===== config.mk =====
export PLATFORM = ihp-sg13g2
export DESIGN_NAME = ocspm_cdma
export DESIGN_NICKNAME = d
export VERILOG_FILES = /design/src/rtl/ocspm_cdma.sv
export SDC_FILE = /design/constraint.sdc
export NUM_CORES = 1
export LEC_CHECK = 0
export BUFFER_PORTS_ARGS = -buffer_cell sg13g2_buf_2
export CAP_MARGIN = 5
export CORE_AREA = 18 18 131 134
export CTS_CLUSTER_SIZE = 6
export DETAILED_ROUTE_END_ITERATION = 16
export DIE_AREA = 0 0 149 152
export PLACE_DENSITY = 0.85
export SKIP_CTS_REPAIR_TIMING = 1
export SKIP_LAST_GASP = 1
export SYNTH_ARGS = -nofsm -noshare
export SYNTH_HDL_FRONTEND = slang
export SYNTH_SLANG_ARGS = --single-unit

===== constraint.sdc =====
create_clock -name clk -period 3 [get_ports clk]
set_input_delay 0.45 -clock clk [delete_from_list [all_inputs] [get_ports clk]]
set_output_delay 0.45 -clock clk [all_outputs]
set_load 0.02 [all_outputs]

===== src/rtl/ocspm_cdma.sv =====
`default_nettype none
// ocspm_cdma -- byte-wide DMA between an external Wishbone space and the scratchpad cDMA port.
// Revision 1.0
module ocspm_cdma #(
  parameter int SPM_AWID = 10,
  parameter int EXT_AWID = 16
) (
  input  logic                clk,
  input  logic                rst,
  input  logic [2:0]          CFG_ADRi,
  input  logic [7:0]          CFG_DATi,
  output logic [7:0]          CFG_DATo,
  input  logic                CFG_WEi,
  input  logic                CFG_CYCi,
  input  logic                CFG_STBi,
  output logic                CFG_ACKo,
  output logic [EXT_AWID-1:0] M_ADRo,
  output logic [7:0]          M_DATo,
  input  logic [7:0]          M_DATi,
  output logic                M_WEo,
  output logic                M_CYCo,
  output logic                M_STBo,
  input  logic                M_ACKi,
  output logic [7:0]          spm_dat_o,
  input  logic [7:0]          spm_dat_i,
  output logic                dma_req,
  output logic [SPM_AWID-1:0] dmaaddr,
  output logic                spm_we,
  output logic                irq
);

  typedef enum logic [2:0] {
    S_IDLE    = 3'd0,
    S_EXT_RD  = 3'd1,
    S_SPM_WR  = 3'd2,
    S_SPM_RD  = 3'd3,
    S_SPM_CAP = 3'd4,
    S_EXT_WR  = 3'd5,
    S_NEXT    = 3'd6
  } state_t;

  state_t              state_q, state_d;
  logic [EXT_AWID-1:0] ext_q, ext_d;
  logic [SPM_AWID-1:0] spm_q, spm_d;
  logic [15:0]         len_q, len_d;
  logic                dir_q, dir_d;
  logic                ie_q, ie_d;
  logic                done_q, done_d;
  logic                aborted_q, aborted_d;
  logic                abort_pend_q, abort_pend_d;
  logic [7:0]          buf_q, buf_d;
  logic                ack_q;
  logic                m_cyc_q, m_we_q, dma_req_q, spm_we_q, irq_q;

  logic                w_idle;
  logic                w_wr;
  logic [15:0]         w_ext_rd;
  logic [15:0]         w_spm_rd;

  assign w_idle   = (state_q == S_IDLE);
  assign w_wr     = ack_q & CFG_CYCi & CFG_STBi & CFG_WEi;
  assign w_ext_rd = 16'(ext_q);
  assign w_spm_rd = 16'(spm_q);

  assign CFG_ACKo  = ack_q;
  assign M_ADRo    = ext_q;
  assign M_DATo    = buf_q;
  assign M_WEo     = m_we_q;
  assign M_CYCo    = m_cyc_q;
  assign M_STBo    = m_cyc_q;
  assign spm_dat_o = buf_q;
  assign dma_req   = dma_req_q;
  assign dmaaddr   = spm_q;
  assign spm_we    = spm_we_q;
  assign irq       = irq_q;

  always_comb begin
    CFG_DATo = 8'h00;
    case (CFG_ADRi)
      3'd0: CFG_DATo = w_ext_rd[7:0];
      3'd1: CFG_DATo = w_ext_rd[15:8];
      3'd2: CFG_DATo = w_spm_rd[7:0];
      3'd3: CFG_DATo = w_spm_rd[15:8];
      3'd4: CFG_DATo = len_q[7:0];
      3'd5: CFG_DATo = len_q[15:8];
      3'd6: CFG_DATo = {5'b0, ie_q, dir_q, 1'b0};
      3'd7: CFG_DATo = {5'b0, aborted_q, done_q, ~w_idle};
      default: ;
    endcase
  end

  always_comb begin
    state_d      = state_q;
    ext_d        = ext_q;
    spm_d        = spm_q;
    len_d        = len_q;
    dir_d        = dir_q;
    ie_d         = ie_q;
    done_d       = done_q;
    aborted_d    = aborted_q;
    abort_pend_d = abort_pend_q;
    buf_d        = buf_q;

    // Configuration writes; address/length/mode are frozen while a transfer runs.
    if (w_wr) begin
      case (CFG_ADRi)
        3'd0: if (w_idle) ext_d = EXT_AWID'({w_ext_rd[15:8], CFG_DATi});
        3'd1: if (w_idle) ext_d = EXT_AWID'({CFG_DATi, w_ext_rd[7:0]});
        3'd2: if (w_idle) spm_d = SPM_AWID'({w_spm_rd[15:8], CFG_DATi});
        3'd3: if (w_idle) spm_d = SPM_AWID'({CFG_DATi, w_spm_rd[7:0]});
        3'd4: if (w_idle) len_d = {len_q[15:8], CFG_DATi};
        3'd5: if (w_idle) len_d = {CFG_DATi, len_q[7:0]};
        3'd6: begin
          if (w_idle) begin
            dir_d = CFG_DATi[1];
            ie_d  = CFG_DATi[2];
            if (CFG_DATi[0]) begin
              done_d       = 1'b0;
              aborted_d    = 1'b0;
              abort_pend_d = 1'b0;
              if (len_q == 16'd0) done_d = 1'b1;
              else                state_d = CFG_DATi[1] ? S_SPM_RD : S_EXT_RD;
            end
          end else if (CFG_DATi[3]) begin
            abort_pend_d = 1'b1;
          end
        end
        3'd7: begin
          if (CFG_DATi[1]) done_d    = 1'b0;
          if (CFG_DATi[2]) aborted_d = 1'b0;
        end
        default: ;
      endcase
    end

    case (state_q)
      S_EXT_RD: if (M_ACKi) begin
        buf_d   = M_DATi;
        state_d = S_SPM_WR;
      end
      S_SPM_WR:  state_d = S_NEXT;
      S_SPM_RD:  state_d = S_SPM_CAP;
      S_SPM_CAP: begin
        buf_d   = spm_dat_i;
        state_d = S_EXT_WR;
      end
      S_EXT_WR: if (M_ACKi) state_d = S_NEXT;
      // Byte boundary: the only point where completion or abort can end the run.
      S_NEXT: begin
        ext_d = ext_q + EXT_AWID'(1);
        spm_d = spm_q + SPM_AWID'(1);
        len_d = len_q - 16'd1;
        if (len_q == 16'd1) begin
          done_d       = 1'b1;
          abort_pend_d = 1'b0;
          state_d      = S_IDLE;
        end else if (abort_pend_q) begin
          aborted_d    = 1'b1;
          abort_pend_d = 1'b0;
          state_d      = S_IDLE;
        end else begin
          state_d = dir_q ? S_SPM_RD : S_EXT_RD;
        end
      end
      default: ;
    endcase
  end

  always_ff @(posedge clk or negedge rst) begin
    if (!rst) begin
      state_q      <= S_IDLE;
      ext_q        <= '0;
      spm_q        <= '0;
      len_q        <= '0;
      dir_q        <= 1'b0;
      ie_q         <= 1'b0;
      done_q       <= 1'b0;
      aborted_q    <= 1'b0;
      abort_pend_q <= 1'b0;
      buf_q        <= '0;
      ack_q        <= 1'b0;
      m_cyc_q      <= 1'b0;
      m_we_q       <= 1'b0;
      dma_req_q    <= 1'b0;
      spm_we_q     <= 1'b0;
      irq_q        <= 1'b0;
    end else begin
      state_q      <= state_d;
      ext_q        <= ext_d;
      spm_q        <= spm_d;
      len_q        <= len_d;
      dir_q        <= dir_d;
      ie_q         <= ie_d;
      done_q       <= done_d;
      aborted_q    <= aborted_d;
      abort_pend_q <= abort_pend_d;
      buf_q        <= buf_d;
      ack_q        <= CFG_CYCi & CFG_STBi & ~ack_q;
      // Bus controls are decoded from the next state so they line up with it.
      m_cyc_q      <= (state_d == S_EXT_RD) || (state_d == S_EXT_WR);
      m_we_q       <= (state_d == S_EXT_WR);
      dma_req_q    <= (state_d == S_SPM_WR) || (state_d == S_SPM_RD) || (state_d == S_SPM_CAP);
      spm_we_q     <= (state_d == S_SPM_WR);
      irq_q        <= ie_d & (done_d | aborted_d);
    end
  end

endmodule
`default_nettype wire


==> qor.yml, run 1 <==
status: "finished with violations"
violations: "max-fanout violations"
power_uw: 3530
synth.top_cells.by_count: "dfrbpq_1 (64), o21ai_1 (55), a21oi_1 (53)"
power_switching_uw: 1160
wl_per_cell_um: 29.3
p_comb_share_pct: 31.8
grt_pass1_vias: 4094
die-area_mm2: 0.0226
synth_seq_cells: 64
io_buffers: 89
fin_crit_sh_pct: 68.5
globalplace.congestion: 0.538
syn_to_final_growth_pct: 13.8
slew_headroom_pct: 83.9
rsz0062_at_grt: "no"
coreArea_mm2: 0.0127
ir_drop_mv: 6.36
gr-total-overflow: 0
drv_fanout: 1
drive_above_1_share_pct: 19.0
synth_area_mm2: 0.00744
pwr_density_cell_mw_per_mm2: 418
grt_usage_pct: 10.9
clockRootBuffer: "buf_4"
cts.clk_slew.worst_paths_ns: 0.03
pre_cts_slack_ns: 0.986
synth_top_area_share_pct: 42.2
cp_max_fo: 8
fin_crit_ns: 2.05
setup_ws_ns: 0.946
cap_violations: 0
finalNonFillerCells: 612
tns_ns: 0
dpl.hpwl_mm: 14.1
nNetsFinal: 647
multi_input_area_mm2: 0.00363
cts_tree: "built"
synth_comb_area_leader: "simple AND/OR/NAND/NOR gates"
worstSkewPairLatency_ns: 0.33
grt_pass1_wl_mm: 27.8
max_freq_ghz: 0.487
synth_top_area_cell: "dfrbpq_1"
antenna_found_initial: 0
drv_slew: 0
viasPerCell: 7.07
arrival_ns: 1.60
syn-num-nets: 547
start_util_pct: 58.4
fill_cells: 633
avgSynthCellArea_um2: 14.5
setup_viol: 0
synth-xor-area-share_pct: 0
worst_pin_slew_ns: 0.404
synthTopCellsByArea: "dfrbpq_1 (42%), o21ai_1 (6.7%), a21oi_1 (6.5%), nand2_1 (5.0%), nor2_1 (4.1%)"
cp-start-kind: "primary input"
synth_cell_types: 35
seq_area_mm2: 0.00314
numCtsBuffers: 17
cts.sinks: 64
h-tree-depth: 4
leakage_uw: 0.319
synth_compound_area_share_pct: 20.9
worstPathRequired_ns: 2.55
intPower_uw: 2370
skew_ns: 0.00411
drc: 0
synth-main-ff-cell: "dfrbpq_1"
grt_max_degree: 17
routed_wl_mm: 17.9
fp.dieW_um: 149
drt.antenna.violating_nets: 0
critPathKind: "in -> out"
cts_max_path_buffers: 2
synth-simple-area-share_pct: 23.8
hold_violations: 0
end_kind: "output port"
syn_inst: 514
hold_class: "in -> reg"
synth_mux_area_share_pct: 4.05
power_frac_clock_pct: 17.9
rows: 30
synth.most_common_cell: "dfrbpq_1"
vias: 4329
num_io_pins: 90
ys_seq_area_share_pct: 42.2
drt_pre_antenna_iters: 4
place_inst: 595
yosysWarnings: 1
drt_iter0_markers: 436
die_h_um: 152
nWellTaps: 0
seqPwrFrac_pct: 50.3
p_sw_share_pct: 32.9
num_antenna_cells: 0
path summary, 6_finish.rpt:
check	from	to	slack [ns]	cells after the start
worst min-delay path	CFG_STBi	CFG_ACKo$_DFF_PN0_	0.28	3
min in group asynchronous	rst	M_ADRo[5]$_DFFE_PN0P_	0.36	1
worst min register to register	CFG_ACKo$_DFF_PN0_	CFG_ACKo$_DFF_PN0_	0.28	1
worst max register to register	state_q[1]$_DFF_PN0_	M_ADRo[7]$_DFFE_PN0P_	1.30	9
max in group asynchronous	rst	dmaaddr[9]$_DFFE_PN0P_	1.90	4
worst max-delay path	CFG_ADRi[0]	CFG_DATo[5]	0.95	7
metal layers:
| metal | vias to the layer above | wire length (um) | GRT usage [%] |
|---|---|---|---|
| Metal5 | - | 41 | 0 |
| Metal4 | 5 | 1150 | 0.416 |
| Metal3 | 244 | 8060 | 16.8 |
| Metal2 | 2022 | 8660 | 27.4 |
| Metal1 | 2058 | - | - |
area by class of cell:
cell class / instances / share of cell area (%)
Multi-Input combinational cell: 364 / 42.9
Sequential cell: 64 / 37.0
Timing Repair Buffer: 130 / 13.1
Clock buffer: 17 / 4.63
Inverter: 37 / 2.38
sequential cells by signal, summed over array words and instances, names as in the netlist, 3 cells and up:
signal,count
dmaaddr,10
M_DATo,8
M_ADRo,16
state_q,3
len_q,16
kinds of logic (layout without fill, tap and decap cells):
logic type / count (synthesis) / in the layout
compound gates: 155 / 155
buf+inv: 86 / 184
simple gates: 198 / 198
mux: 11 / 11
flops: 64 / 64
cells in the final DEF (no fill, tap or decap), drive strengths merged, types with 6 or more instances in the layout:
master	Yosys	routed
nand3b	6	6
and4	6	6
a22oi	26	26
a21oi	55	55
nor4	6	6
nor2	43	43
dfrbpq	64	64
buf	49	147
mux2	6	6
nand2b	8	8
a221oi	12	12
o21ai	55	55
nand3	23	23
and2	10	10
nand2	53	53
nor3	15	15
nor2b	11	11
inv	37	37
a21o	7	7
power by group through the flow:
stage | Combinational (uW) | Clock (uW) | Sequential, uW
3_3_place_gp | 1060 | 0 | 1770
3_5_place_dp | 1100 | 0 | 1780
5_1_grt | 1230 | 682 | 1810
4_1_cts | 1110 | 642 | 1770
2_1_floorplan | 701 | 0 | 1790
6_report | 1130 | 632 | 1780
stage by stage:
step,area (um^2),util [%],hold WS [ns]
floorplan,7440,-,0.280
finish,8460,66.4,0.279
global route,8460,66.4,0.251
global placement,8070,63.4,0.266
CTS,8460,66.4,0.259
detailed placement,8070,63.4,0.278
worst max-delay path, cell delays in order:
cell     delay, ns
buf_2         0.10
buf_1         0.19
buf_1         0.30
mux4_1        0.31
inv_1         0.05
o21ai_1       0.08
buf_2         0.12
Note: power is estimated with default switching activity, not from simulation.
==> run 2, diff against run 1 <==
CORE_AREA = 18 18 134 137   (was 18 18 131 134)
DIE_AREA = 0 0 152 155   (was 0 0 149 152)
PLACE_DENSITY = 0.81   (was 0.85)
clock period = 1.9 ns   (was 3 ns; I/O delays follow)
==> run 2 against run 1 <==
Compared with the run above: the flow still finishes with violations (max-fanout violations); core utilization decreased by 3.4 points; sequential share of layout area down 0.38 points; register-to-register slack worse by 0.96 ns; sequential power is 57% higher; first-iteration DRC count down 1.4%.
==> qor.yml, run 2 (synthesis results as in run 1) <==
status: "finished with violations"
violations: "max-fanout violations"
cts.sinks: 64
ir_drop_mv: 10.8
grt_pass1_wl_mm: 26.5
cts_tree: "built"
max_freq_ghz: 0.587
skew_ns: 0.00425
io_buffers: 89
fill_cells: 716
final_cell_mix: "buf_2 (93), dfrbpq_1 (64), o21ai_1 (55)"
cp_max_fo: 8
wl_per_cell_um: 27.8
tns_ns: 0
grt_usage_pct: 9.87
reg2reg_slack_ns: 0.34
num_io_pins: 90
final_common_cell: "buf_2"
nNetsFinal: 658
slew_headroom_pct: 86.3
worst_pin_slew_ns: 0.344
vias: 4281
h-tree-depth: 4
viasPerCell: 6.87
holdPathStages: 3
drt_pre_antenna_iters: 6
power_frac_clock_pct: 17.9
drt.antenna.violating_nets: 0
hold_class: "in -> reg"
worstPathRequired_ns: 1.62
grt_max_degree: 17
grt_pass1_vias: 3952
arrival_ns: 1.42
gr-total-overflow: 0
r2r_cells: 8
clockRootBuffer: "buf_4"
drc: 0
cap_violations: 0
routed_wl_mm: 17.3
drv_fanout: 1
nWellTaps: 0
drive_above_1_share_pct: 19.3
p_sw_share_pct: 32.4
cts.clk_slew.worst_paths_ns: 0.03
end_kind: "output port"
cts_max_path_buffers: 2
syn_to_final_growth_pct: 15.0
worstSkewPairLatency_ns: 0.33
rsz0062_at_grt: "no"
seqPwrFrac_pct: 50.1
leakage_uw: 0.361
coreArea_mm2: 0.0136
num_antenna_cells: 0
fin_crit_ns: 1.70
hold_violations: 0
start_util_pct: 54.9
pwr_density_cell_mw_per_mm2: 650
drv_slew: 0
rows: 31
drt_iter0_markers: 430
numCtsBuffers: 17
power_switching_uw: 1800
dpl.hpwl_mm: 13.8
fp.dieW_um: 152
die-area_mm2: 0.0236
p_comb_share_pct: 31.9
cp-start-kind: "register"
antenna_found_initial: 0
critPathKind: "reg -> out"
intPower_uw: 3760
fin_crit_sh_pct: 89.6
die_h_um: 155
holdWs_ns: 0.115
setup_viol: 0
globalplace.congestion: 0.556
==> run 2: cell count changes in the layout (fill, tap and decap cells not counted) <==
cell and delta:
buf_1 +7, buf_2 +4
==> run 2: area by class of cell <==
class | count | area [um^2] | area share [%]
clock buffers | 17 | 392 | 4.58
flip-flops and latches | 64 | 3140 | 36.7
repair buffers | 141 | 1190 | 13.9
multi-input cells | 364 | 3630 | 42.4
inverters | 37 | 201 | 2.36
==> run 2: worst paths after layout <==
path / start / to
worst max-delay path: state_q[1]$_DFF_PN0_ / CFG_DATo[0]
worst min register to register: CFG_ACKo$_DFF_PN0_ / CFG_ACKo$_DFF_PN0_
max in group asynchronous: rst / M_ADRo[13]$_DFFE_PN0P_
min in group asynchronous: rst / len_q[0]$_DFFE_PN0P_
worst min-delay path: CFG_STBi / CFG_ACKo$_DFF_PN0_
worst max register to register: state_q[1]$_DFF_PN0_ / M_ADRo[14]$_DFFE_PN0P_
==> run 2: power by group through the flow <==
stage,logic (uW),registers (uW),clock network (uW)
after floorplan,1110,2830,0
after global routing,1950,2840,1070
after global placement,1710,2780,0
final,1770,2790,997
after detailed placement,1770,2800,0
after CTS,1770,2780,1010
==> run 2: critical path: stages, from the launching register on <==
cell and delay [ns]:
dfrbpq_1 0.24, nor3_1 0.27, a21oi_1 0.14, a22oi_1 0.10, nand2_1 0.07, o21ai_1 0.07
o21ai_1 0.09, buf_2 0.11
==> run 2: through the flow <==
stage	total power, uW	cell area [um^2]	instances	setup slack [ns]	utilization, %
after floorplan	3940	7440	514	0.448	-
after global placement	4490	8160	606	0.350	60.2
after detailed placement	4570	8160	606	0.305	60.2
after CTS	5570	8550	623	0.203	63.1
after global routing	5850	8550	623	0.114	63.1
final	5560	8550	623	0.197	63.1
==> run 2: metal layers <==
metal	track usage (%)	vias up	wire length (um)
Metal1	-	2085	-
Metal3	14.7	227	7610
Metal2	26.2	1967	8520
Metal5	0	-	6
Metal4	0.238	2	1170
==> run 3, diff against run 2 <==
CORE_AREA = 18 18 181 103   (was 18 18 134 137)
DIE_AREA = 0 0 199 121   (was 0 0 152 155)
PLACE_DENSITY = 0.82   (was 0.81)
SLEW_MARGIN = 20   (was unset)
==> run 3 against run 2 <==
Compared with the run above: the flow still finishes with violations (max-fanout violations); design area increased by 4.2%; wire length increased by 12%; cell count increased by 0.16%; hold slack improved by 0.043 ns; sequential cell count unchanged; clock power increased by 76%; combinational power increased by 5%; highest routed layer unchanged.
==> qor.yml, run 3 (synthesis results as in run 1) <==
status: "finished with violations"
violations: "max-fanout violations"
drt.antenna.violating_nets: 0
critPathKind: "reg -> out"
leakage_uw: 0.353
syn_to_final_growth_pct: 19.8
die-area_mm2: 0.0241
num_io_pins: 90
vias: 4354
cts.sinks: 64
slowest_stage: "nor3_1"
nWellTaps: 0
dpl.hpwl_mm: 15.5
tns_ns: 0
holdWs_ns: 0.158
globalplace.congestion: 0.543
crit_chain: "nor3_1 > a21oi_1 > a22oi_1 > nand2_1 > o21ai_1 > o21ai_1 > buf_2"
cp-start-kind: "register"
drc: 0
ir_drop_mv: 8.45
worstHoldStart: "spm_dat_i[5]"
finish.utilization_pct: 65.8
cts_max_path_buffers: 2
die_h_um: 121
metal4_length_mm: 1.04
routed_wl_mm: 19.4
viasPerCell: 6.98
final_cell_mix: "buf_2 (91), dfrbpq_1 (64), o21ai_1 (55)"
antenna_found_initial: 0
r2r-start: "state_q[1]$_DFF_PN0_"
cts_tree: "built"
drt_pre_antenna_iters: 5
arrival_ns: 1.44
power_uw: 6410
num_antenna_cells: 0
fin_crit_ns: 1.72
finalInstanceArea_mm2: 0.00891
drv_slew: 0
cap_violations: 0
setup_viol: 0
hold_violations: 0
worstSkewPairLatency_ns: 0.31
slew_headroom_pct: 86.7
grt_pass1_wl_mm: 29.4
placed_area_mm2: 0.00816
rr_endpoint: "M_ADRo[4]$_DFFE_PN0P_"
nNetsFinal: 659
max_freq_ghz: 0.581
rsz0062_at_grt: "no"
cp_max_fo: 8
drive_above_1_share_pct: 18.9
r2r_cells: 8
wl_per_cell_um: 31.1
wl_metal2_mm: 8.80
grt_max_degree: 17
pwr_density_cell_mw_per_mm2: 719
rows: 22
gr-total-overflow: 0
drv_fanout: 1
whs_endpoint: "M_DATo[5]$_DFFE_PN0P_"
crit_path_frequent_cell: "o21ai_1"
grt_usage_pct: 11.0
fp.dieW_um: 199
coreArea_mm2: 0.0135
holdPathStages: 3
skew_ns: 0.0293
reg2reg_slack_ns: 0.37
fin_crit_sh_pct: 90.7
h-tree-depth: 4
grt_pass1_vias: 4229
route.metal3.wl_mm: 9.47
clockRootBuffer: "buf_8"
cts.clk_slew.worst_paths_ns: 0.03
slowest_delay_ns: 0.32
hold_class: "in -> reg"
drt_iter0_markers: 284
start_util_pct: 54.9
final_common_cell: "buf_2"
numCtsBuffers: 17
end_kind: "output port"
worst_pin_slew_ns: 0.334
worstPathRequired_ns: 1.62
io_buffers: 89
==> run 3: cell types whose count changed in the layout (fill, tap and decap cells not counted), sizes merged <==
cell / before / now
buf: 158 / 159
==> run 3: cell type report <==
class | count | area [um^2]
inverters | 37 | 201
fillers | 673 | 4620
repair buffers | 142 | 1200
flip-flops and latches | 64 | 3140
clock buffers | 17 | 749
multi-input cells | 364 | 3630
==> run 3: critical path, delay by kind of cell (launching register included) <==
kind | cells | cell delay [ns]
flops | 1 | 0.24
buf+inv | 1 | 0.12
simple gates | 2 | 0.39
compound gates | 4 | 0.39
==> run 3: layer usage <==
metal,vias up,share of wire [%],global-route usage (%)
Metal1,2072,-,-
Metal2,2023,45,25.3
Metal3,241,49,19.3
Metal4,18,5.3,0.269
Metal5,-,0.68,0
==> run 3: power breakdown <==
part / internal [uW] / switching [uW]
clock: 1260 / 486
sequential: 2440 / 375
combinational: 687 / 1160
==> run 3: how the worst max path moves through the flow <==
stage,start,to,slack [ns],cells after the start
floorplan,CFG_ADRi[0],CFG_DATo[2],0.45,6
global placement,CFG_ADRi[0],M_ADRo[8]$_DFFE_PN0P_,0.32,8
detailed placement,CFG_ADRi[0],M_ADRo[8]$_DFFE_PN0P_,0.23,8
CTS,state_q[1]$_DFF_PN0_,CFG_DATo[0],0.19,7
global route,state_q[1]$_DFF_PN0_,CFG_DATo[0],0.02,7
finish,state_q[1]$_DFF_PN0_,CFG_DATo[0],0.18,7
==> run 3: per-stage QoR <==
stage / instances / setup slack, ns
after floorplan: 514 / 0.448
after global placement: 607 / 0.317
after detailed placement: 607 / 0.231
after CTS: 624 / 0.192
after global routing: 624 / 0.0237
final: 624 / 0.177
